===== src/rtl/deconvolve.sv =====
// Sequential polynomial long division: recovers b from y = a (*) b using one
// MAC and one restoring divider, then re-checks the tail of y as residuals.
module deconvolve #(
  parameter int NA = 4,
  parameter int NB = 4,
  parameter int W  = 32,
  localparam int NY = NA + NB - 1
) (
  input  logic         clk,
  input  logic         reset,
  input  logic         start,
  input  logic [W-1:0] a [NA-1:0],
  input  logic [W-1:0] y [NY-1:0],
  output logic [W-1:0] b [NB-1:0],
  output logic         busy,
  output logic         done,
  output logic         exact,
  output logic         err
);

  localparam int KW = $clog2(NY + 1);
  localparam int AW = $clog2(NA);
  localparam int BW = $clog2(NB);
  localparam int YW = $clog2(NY);
  localparam int CW = $clog2(W + 1);

  localparam logic [2:0] S_IDLE     = 3'd0;
  localparam logic [2:0] S_LOAD     = 3'd1;
  localparam logic [2:0] S_MAC      = 3'd2;
  localparam logic [2:0] S_DIV      = 3'd3;
  localparam logic [2:0] S_CHK_LOAD = 3'd4;
  localparam logic [2:0] S_CHK_MAC  = 3'd5;
  localparam logic [2:0] S_DONE     = 3'd6;

  localparam logic [KW-1:0] NA_M1 = KW'(NA - 1);
  localparam logic [KW-1:0] NB_K  = KW'(NB);
  localparam logic [KW-1:0] NY_K  = KW'(NY);

  logic [2:0]    state_q, state_d;
  logic [KW-1:0] k_q, k_d, j_q, j_d;
  logic [CW-1:0] cnt_q, cnt_d;
  logic [W-1:0]  acc_q, acc_d, rem_q, rem_d, dvd_q, dvd_d;
  logic [W-1:0]  b_q [NB-1:0];
  logic [W-1:0]  b_d [NB-1:0];
  logic          exact_q, exact_d, err_q, err_d;

  logic [W-1:0]  a0, dvs, acc_abs, prod, div_rin, div_din, rem_sub, rem_n, dvd_n, quo_s;
  logic [BW-1:0] kj;
  logic [KW-1:0] jmax;
  logic [W:0]    trial;
  logic          ge;

  always_comb begin
    a0      = a[0];
    dvs     = a0[W-1] ? -a0 : a0;
    acc_abs = acc_q[W-1] ? -acc_q : acc_q;
    kj      = k_q[BW-1:0] - j_q[BW-1:0];
    prod    = a[j_q[AW-1:0]] * b_q[kj];
    jmax    = (k_q < NA_M1) ? k_q : NA_M1;
    // First divide iteration takes the dividend straight from acc, so the
    // divider needs no separate load cycle.
    div_rin = (cnt_q == '0) ? '0 : rem_q;
    div_din = (cnt_q == '0) ? acc_abs : dvd_q;
    trial   = {div_rin, div_din[W-1]};
    ge      = trial >= {1'b0, dvs};
    rem_sub = trial[W-1:0] - dvs;
    rem_n   = ge ? rem_sub : trial[W-1:0];
    dvd_n   = {div_din[W-2:0], ge};
    quo_s   = (acc_q[W-1] ^ a0[W-1]) ? -dvd_q : dvd_q;
  end

  always_comb begin
    state_d = state_q;
    k_d     = k_q;
    j_d     = j_q;
    cnt_d   = cnt_q;
    acc_d   = acc_q;
    rem_d   = rem_q;
    dvd_d   = dvd_q;
    b_d     = b_q;
    exact_d = exact_q;
    err_d   = err_q;
    case (state_q)
      S_IDLE: if (start) begin
        for (int i = 0; i < NB; i++) b_d[i] = '0;
        k_d = '0;
        if (a0 == '0) begin
          err_d   = 1'b1;
          exact_d = 1'b0;
          state_d = S_DONE;
        end else begin
          err_d   = 1'b0;
          exact_d = 1'b1;
          state_d = S_LOAD;
        end
      end
      S_LOAD: begin
        acc_d   = y[k_q[YW-1:0]];
        j_d     = KW'(1);
        cnt_d   = '0;
        state_d = (k_q == '0) ? S_DIV : S_MAC;
      end
      S_MAC: begin
        acc_d = acc_q - prod;
        if (j_q == jmax) state_d = S_DIV;
        else             j_d = j_q + KW'(1);
      end
      S_DIV: begin
        if (cnt_q != CW'(W)) begin
          rem_d = rem_n;
          dvd_d = dvd_n;
          cnt_d = cnt_q + CW'(1);
        end else begin
          b_d[k_q[BW-1:0]] = quo_s;
          if (rem_q != '0) exact_d = 1'b0;
          k_d     = k_q + KW'(1);
          state_d = ((k_q + KW'(1)) < NB_K) ? S_LOAD : S_CHK_LOAD;
        end
      end
      S_CHK_LOAD: begin
        // acc still holds the residual of the previous tail sample here.
        if (k_q > NB_K && acc_q != '0) exact_d = 1'b0;
        if (k_q == NY_K) begin
          state_d = S_DONE;
        end else begin
          acc_d   = y[k_q[YW-1:0]];
          j_d     = k_q - NB_K + KW'(1);
          state_d = S_CHK_MAC;
        end
      end
      S_CHK_MAC: begin
        acc_d = acc_q - prod;
        if (j_q == NA_M1) begin
          k_d     = k_q + KW'(1);
          state_d = S_CHK_LOAD;
        end else begin
          j_d = j_q + KW'(1);
        end
      end
      S_DONE:  state_d = S_IDLE;
      default: state_d = S_IDLE;
    endcase
  end

  always_ff @(posedge clk) begin
    if (reset) begin
      state_q <= S_IDLE;
      k_q     <= '0;
      j_q     <= '0;
      cnt_q   <= '0;
      acc_q   <= '0;
      rem_q   <= '0;
      dvd_q   <= '0;
      for (int i = 0; i < NB; i++) b_q[i] <= '0;
      exact_q <= 1'b0;
      err_q   <= 1'b0;
    end else begin
      state_q <= state_d;
      k_q     <= k_d;
      j_q     <= j_d;
      cnt_q   <= cnt_d;
      acc_q   <= acc_d;
      rem_q   <= rem_d;
      dvd_q   <= dvd_d;
      b_q     <= b_d;
      exact_q <= exact_d;
      err_q   <= err_d;
    end
  end

  assign b     = b_q;
  assign busy  = (state_q != S_IDLE) && (state_q != S_DONE);
  assign done  = (state_q == S_DONE);
  assign exact = exact_q;
  assign err   = err_q;

endmodule


===== config.mk =====
export PLATFORM = asap7
export DESIGN_NAME = deconvolve
export DESIGN_NICKNAME = d
export VERILOG_FILES = /design/src/rtl/deconvolve.sv
export SDC_FILE = /design/constraint.sdc
export NUM_CORES = 2
export LEC_CHECK = 0
export ABC_CLOCK_PERIOD_IN_PS = 2560
export BUFFER_PORTS_ARGS = -buffer_cell BUFx4_ASAP7_75t_R
export CAP_MARGIN = 15
export CORE_MARGIN = 3
export CORE_UTILIZATION = 55
export CORNER = WC
export DETAILED_ROUTE_END_ITERATION = 8
export PLACE_DENSITY = 0.88
export SLEW_MARGIN = 20
export SYNTH_ARGS = -nofsm -noshare
export SYNTH_HDL_FRONTEND = slang
export SYNTH_SLANG_ARGS = --single-unit

===== constraint.sdc =====
# times in ps, capacitances in fF
create_clock -name clk -period 2560 [get_ports clk]
set_input_delay 640 -clock clk [delete_from_list [all_inputs] [get_ports clk]]
set_output_delay 640 -clock clk [all_outputs]
set_load 2 [all_outputs]

Word level (Yosys, flattened, before mapping)

Cells that the tools add are included.

Register bits after elaboration: 241
Word-level logic and storage cells: 129
Bits of input ports: 355
Output and inout bits: 132

Order comparisons: 9
$mul: 1
Bitwise operators: 1
Reductions and logical operators: 26
Add/subtract/negate cells: 11
Equal/unequal tests: 21
Muxes and demuxes: 47

Operators with widths:

| kind                  | count |
|---|---|
| $mux W32              | 11 |
| $mux W128             | 2 |
| $pmux W128 S2         | 1 |
| $bmux W32 S2          | 2 |
| $bwmux W128           | 1 |
| $bmux W32 S3          | 1 |
| $neg A32 Y32          | 3 |
| $pmux W32 S3          | 1 |
| $demux W32 S2         | 1 |
| $reduce_bool A32 Y1   | 2 |
| $sub A32 B32 Y32      | 2 |
| $mux W3               | 13 |
| $ge A33 B32 Y1        | 1 |
| $logic_not A32 Y1     | 1 |
| $mul A32 B32 Y32      | 1 |
| $ne A2 B2 Y1 const B  | 10 |
| $pmux W3 S6           | 1 |
| $eq A3 B3 Y1 const B  | 4 |
| $pmux W3 S4           | 1 |
| $pmux W6 S2           | 1 |
| $reduce_and A4 Y1     | 3 |
| $reduce_bool A3 Y1    | 4 |
| $add A3 B1 Y3 const B | 3 |
| $eq A3 B2 Y1 const B  | 3 |
| 28 further kinds      | 43 |

Longest topological paths before layout

Word-level depth: 7
Mapped depth: 39
Gate-level depth less buffers: 33

Worst setup path after synthesis

Ideal clock, no wire load.

Kind: input-to-reg
From: input a[39] (netlist bit)
To: register acc_q[31]
Data required time: 2551.8 ps
Arrival time: 2363.3 ps
Path slack: 188.4 ps
Setup time: 8.2 ps
Stages on the path: 31
Path buffers: 3
Cell sequence: AND2x2 -> AO21x1 -> OR2x2 -> OA21x2 -> BUFx2 -> BUFx2 -> NAND2x1 -> FAx1 -> FAx1 -> FAx1 -> INVx1 -> FAx1 -> XOR2x2 -> XNOR2x2 -> FAx1 -> INVx1 -> FAx1 -> OA211x2 -> AO21x1 -> OR3x1 -> OAI21x1 -> AO221x1 -> AO31x2 -> AO32x1 -> AOI221x1 -> OA222x2 -> OR2x2 -> XNOR2x2 -> AO221x1 -> OA211x2 -> BUFx3

Word-level cells in the longest chain between the ends: 5

RTL lines:

| item                           | RTL line | text |
|---|---|---|
| from (decl)                    | 12       | `input logic [W-1:0] a [NA-1:0],` |
| $bmux W32 S2                   | 58       | `prod = a[j_q[AW-1:0]] * b_q[kj];` |
| $mux W32 (not written as such) | 58       |  |
| $mul A32 B32 Y32               | 58       |  |
| $sub A32 B32 Y32               | 104, 132 |  |
| $pmux W32 S3                   | 83       | `case (state_q)` |
| to (signal assigned)           | 151      | `acc_q <= '0;` |
| to (signal assigned)           | 162      | `acc_q <= acc_d;` |
| to (decl)                      | 42       | `logic [W-1:0] acc_q, acc_d, rem_q, rem_d, dvd_q, dvd_d;` |

No other way between the ends. The select of a mux whose other input is x is not followed.
A chain may end at the register's enable or synchronous reset.

Worst setup path after layout

From: register k_q[1]
To: register acc_q[31]

Word-level cells in the longest chain between the ends: 6
Elaborated cells on any way between the ends: 12
Classes of those cells: add/sub: 2; mul: 1; eq/ne: 2; mux: 6; reduce/logical: 1

RTL lines:

| item                           | RTL line | text |
|---|---|---|
| from (decl)                    | 40       | `logic [KW-1:0] k_q, k_d, j_q, j_d;` |
| from (signal assigned)         | 159      | `k_q <= k_d;` |
| $sub A2 B2 Y2                  | 57       | `kj = k_q[BW-1:0] - j_q[BW-1:0];` |
| $bmux W32 S2                   | 58       |  |
| $mux W32 (not written as such) | 58       |  |
| $mul A32 B32 Y32               | 58       |  |
| $sub A32 B32 Y32               | 104, 132 |  |
| $pmux W32 S3                   | 83       |  |

Parallel ways exist; a longest one is shown, timed or not. The select of a mux whose other input is x is not followed.

==> run metrics <==
outcome=finished, final reports clean; Arrival @ worst endpoint=2502 ps; Die X=37.4 um; Simple-Gate Fraction of Synth Area=0.245; final hold vios=0; Total Routing Usage GR=0.132; Root Driver=BUFx8; Die Span Y=37.4 um; Worst-Skew Late Latency=134 ps; RSZ-0062 raised after global routing=no; Overflow after GRT=0; post-CTS sizing=0; most used routing layer=M3; Crit Path Category=reg -> reg; GPL Wtd Cong=0.651; Yosys cell types=47; fraction of the mapped netlist area in adder cells=0.175; Worst Tran Pin Value=294 ps; Mapped Area=543 um2; I/O Buffers=486; antenna fix cells=0; area growth from synthesis to layout=8.41%; Hold Path Class=reg -> reg; Seq/Total Area, Yosys=0.129; detailed placement HPWL=13100 um; grt M3 use=0.272; Routed WL=15800 um; Max Slew Vio Count=0; First DRT Iteration DRCs=1242; asr flop ratio synth=0; Core Region=974 um2; DRC violations left=0; slew margin rel.=0.0802; GRT M4 Usage=0.0567; Post-Synthesis Net Count=5564; Synth Register Bits=241; Post-CTS Setup Bufs=0; MaxCap Viol Count=0; largest net degree at the start of global routing=107; vias in the first global route=40182; WP data required=2683 ps; Initial Utilization=0.558; flop2flop setup slack=180 ps; Synth warnings=1; die area=1400 um2; number of fillers in the final layout=4562; xor/xnor share of the synthesized area=0.114; via count=42887; clk sink count=241; crit-path max FO=41; CP Launch Type=register; Synth Flop Type=DFFHQNx1; first drt pass iteration count=5; cts hold-fix bufs=0; CP dominant cell by count=FAx1; max incr delay on CP=185 ps; post-layout minimum cycle time=2380 ps; total CTS buffers=17; clock slew at reported path FFs=23 ps; first-pass GRT wire length=23300 um; Slowest-stage cell, CP=DFFHQNx3; final worst path period share=0.930; Critical Path End Type=register; Post-Synthesis Cells=4764; Compound-Gate Fraction of Synth Area=0.220; main combinational cell family by area after synthesis=simple AND/OR/NAND/NOR gates; Fmax achieved=0.420 GHz; setup_tns=0 ps; # setup viols final=0; Final Skew=17.5 ps; mean area per synthesized cell=0.114 um2; fin nets=5797; H-tree level count=1; r2r startpoint=k_q[1]; maximum root-to-sink buffer count=3; Antenna Nets Post-Route=0; num rows=115; GR Layer Usage M2=0.255; DR vias/cell=8.10; critical path startpoint=k_q[1]; CTS tree=done; share of cells above drive strength 1=0.383; DR WL/cell=2.99 um; Hold Path Origin=dvd_q[4]; Top Ports=487
[placed cells by master, fill, tap and decap left out, drive strengths merged]
| master | instances |
|---|---|
| AO221 | 96 |
| AOI211 | 33 |
| AO211 | 2 |
| OA211 | 124 |
| AND3 | 93 |
| AO22 | 15 |
| MAJ | 32 |
| CKINVDC | 1 |
| AO21 | 308 |
| AND5 | 14 |
| OR3 | 54 |
| OA21 | 105 |
| DFFHQN | 241 |
| OA22 | 7 |
| NAND3 | 7 |
| AO31 | 8 |
| OR4 | 17 |
| OA222 | 2 |
| NOR2 | 115 |
| NOR3 | 5 |
| XNOR2 | 279 |
| AO32 | 23 |
| AND2 | 509 |
| OR5 | 4 |
| XOR2 | 106 |
| AOI221 | 17 |
| AOI22 | 2 |
| OA31 | 18 |
| OAI21 | 47 |
| AND4 | 42 |
| FA | 445 |
| OAI22 | 135 |
| OR2 | 96 |
| INV | 787 |
| AO222 | 1 |
| BUF | 621 |
| AOI21 | 55 |
| NAND2 | 541 |
[worst max-delay path: cells and delay by family (launching register included)]
kind                     cells  cell delay [ps]
AND/OR/NAND/NOR              6              464
adder cells (fa/ha/maj)      6              726
AO/OA/AOI/OAI               11              617
flip-flops                   1              185
XOR/XNOR                     3              180
buffers and inverters        3              178
[Yosys cell counts (18+ instances only)]
cell,count,area share
INVx1,784,0.063
NAND2x1,540,0.087
AND2x2,509,0.082
FAx1,445,0.17
BUFx2,361,0.048
AO21x1,307,0.049
XNOR2x2,267,0.079
DFFHQNx1,241,0.13
OAI22x1,135,0.036
OA211x2,124,0.027
NOR2x1,115,0.019
XOR2x2,106,0.031
OA21x2,105,0.020
OR2x2,96,0.015
AO221x1,95,0.025
AND3x1,93,0.015
AOI21x1,55,0.012
OR3x1,53,0.0085
OAI21x1,47,0.010
AND4x1,41,0.0077
AOI211x1,33,0.011
MAJx2,32,0.0077
AO32x1,23,0.0049
OA31x2,18,0.0072
[registers in the layout, indices dropped and copies added (netlist names)]
name,count
b,128
j_q,3
exact,1
err,1
acc_q,32
k_q,3
rem_q,32
state_q,3
cnt_q,6
dvd_q,32
[cells by family after synthesis]
| family | count (synthesis) |
|---|---|
| flops | 241 |
| simple gates | 1497 |
| compound gates | 998 |
| xor+xnor | 385 |
| fa+ha+maj | 477 |
| buf+inv | 1166 |
[per-layer routing]
layer  vias to the layer above  wire, um
M2                       23048      3980
M6                           0         0
M5                           2      1300
M1                       14683         -
M7                           -         0
M3                        4425      7720
M4                         729      2840
[worst paths after layout]
check              endpoint  cells past startpoint
setup / recovery  acc_q[31]                     29
hold / removal     dvd_q[4]                      1
setup reg to reg  acc_q[31]                     29
hold reg to reg    dvd_q[4]                      1
[cell type report]
class                           count  area (um2)  area share
Multi-Input combinational cell   3357         410       0.696
Timing Repair Buffer              596        59.1       0.100
Inverter                          784        34.4      0.0584
Sequential cell                   241        70.4       0.119
Tap cell                          288        8.40      0.0143
Clock buffer                       25        6.18      0.0105
Clock inverter                      4       0.700     0.00119
[metrics by stage]
stage | instances | instance area (um2) | utilization | hold slack, ps | worst slack, ps
finish | 5295 | 589 | 0.605 | 103 | 180
global route | 5295 | 589 | 0.605 | 106 | 128
CTS | 5287 | 588 | 0.603 | 102 | 214
detailed placement | 5258 | 581 | 0.596 | 102 | 112
global placement | 5247 | 580 | 0.595 | 103 | 140
floorplan | 4764 | 543 | - | 91.0 | 188
Power is left out: the tool's default activity adds up to more than one toggle a clock period on the data nets, which glitch-free logic cannot reach.
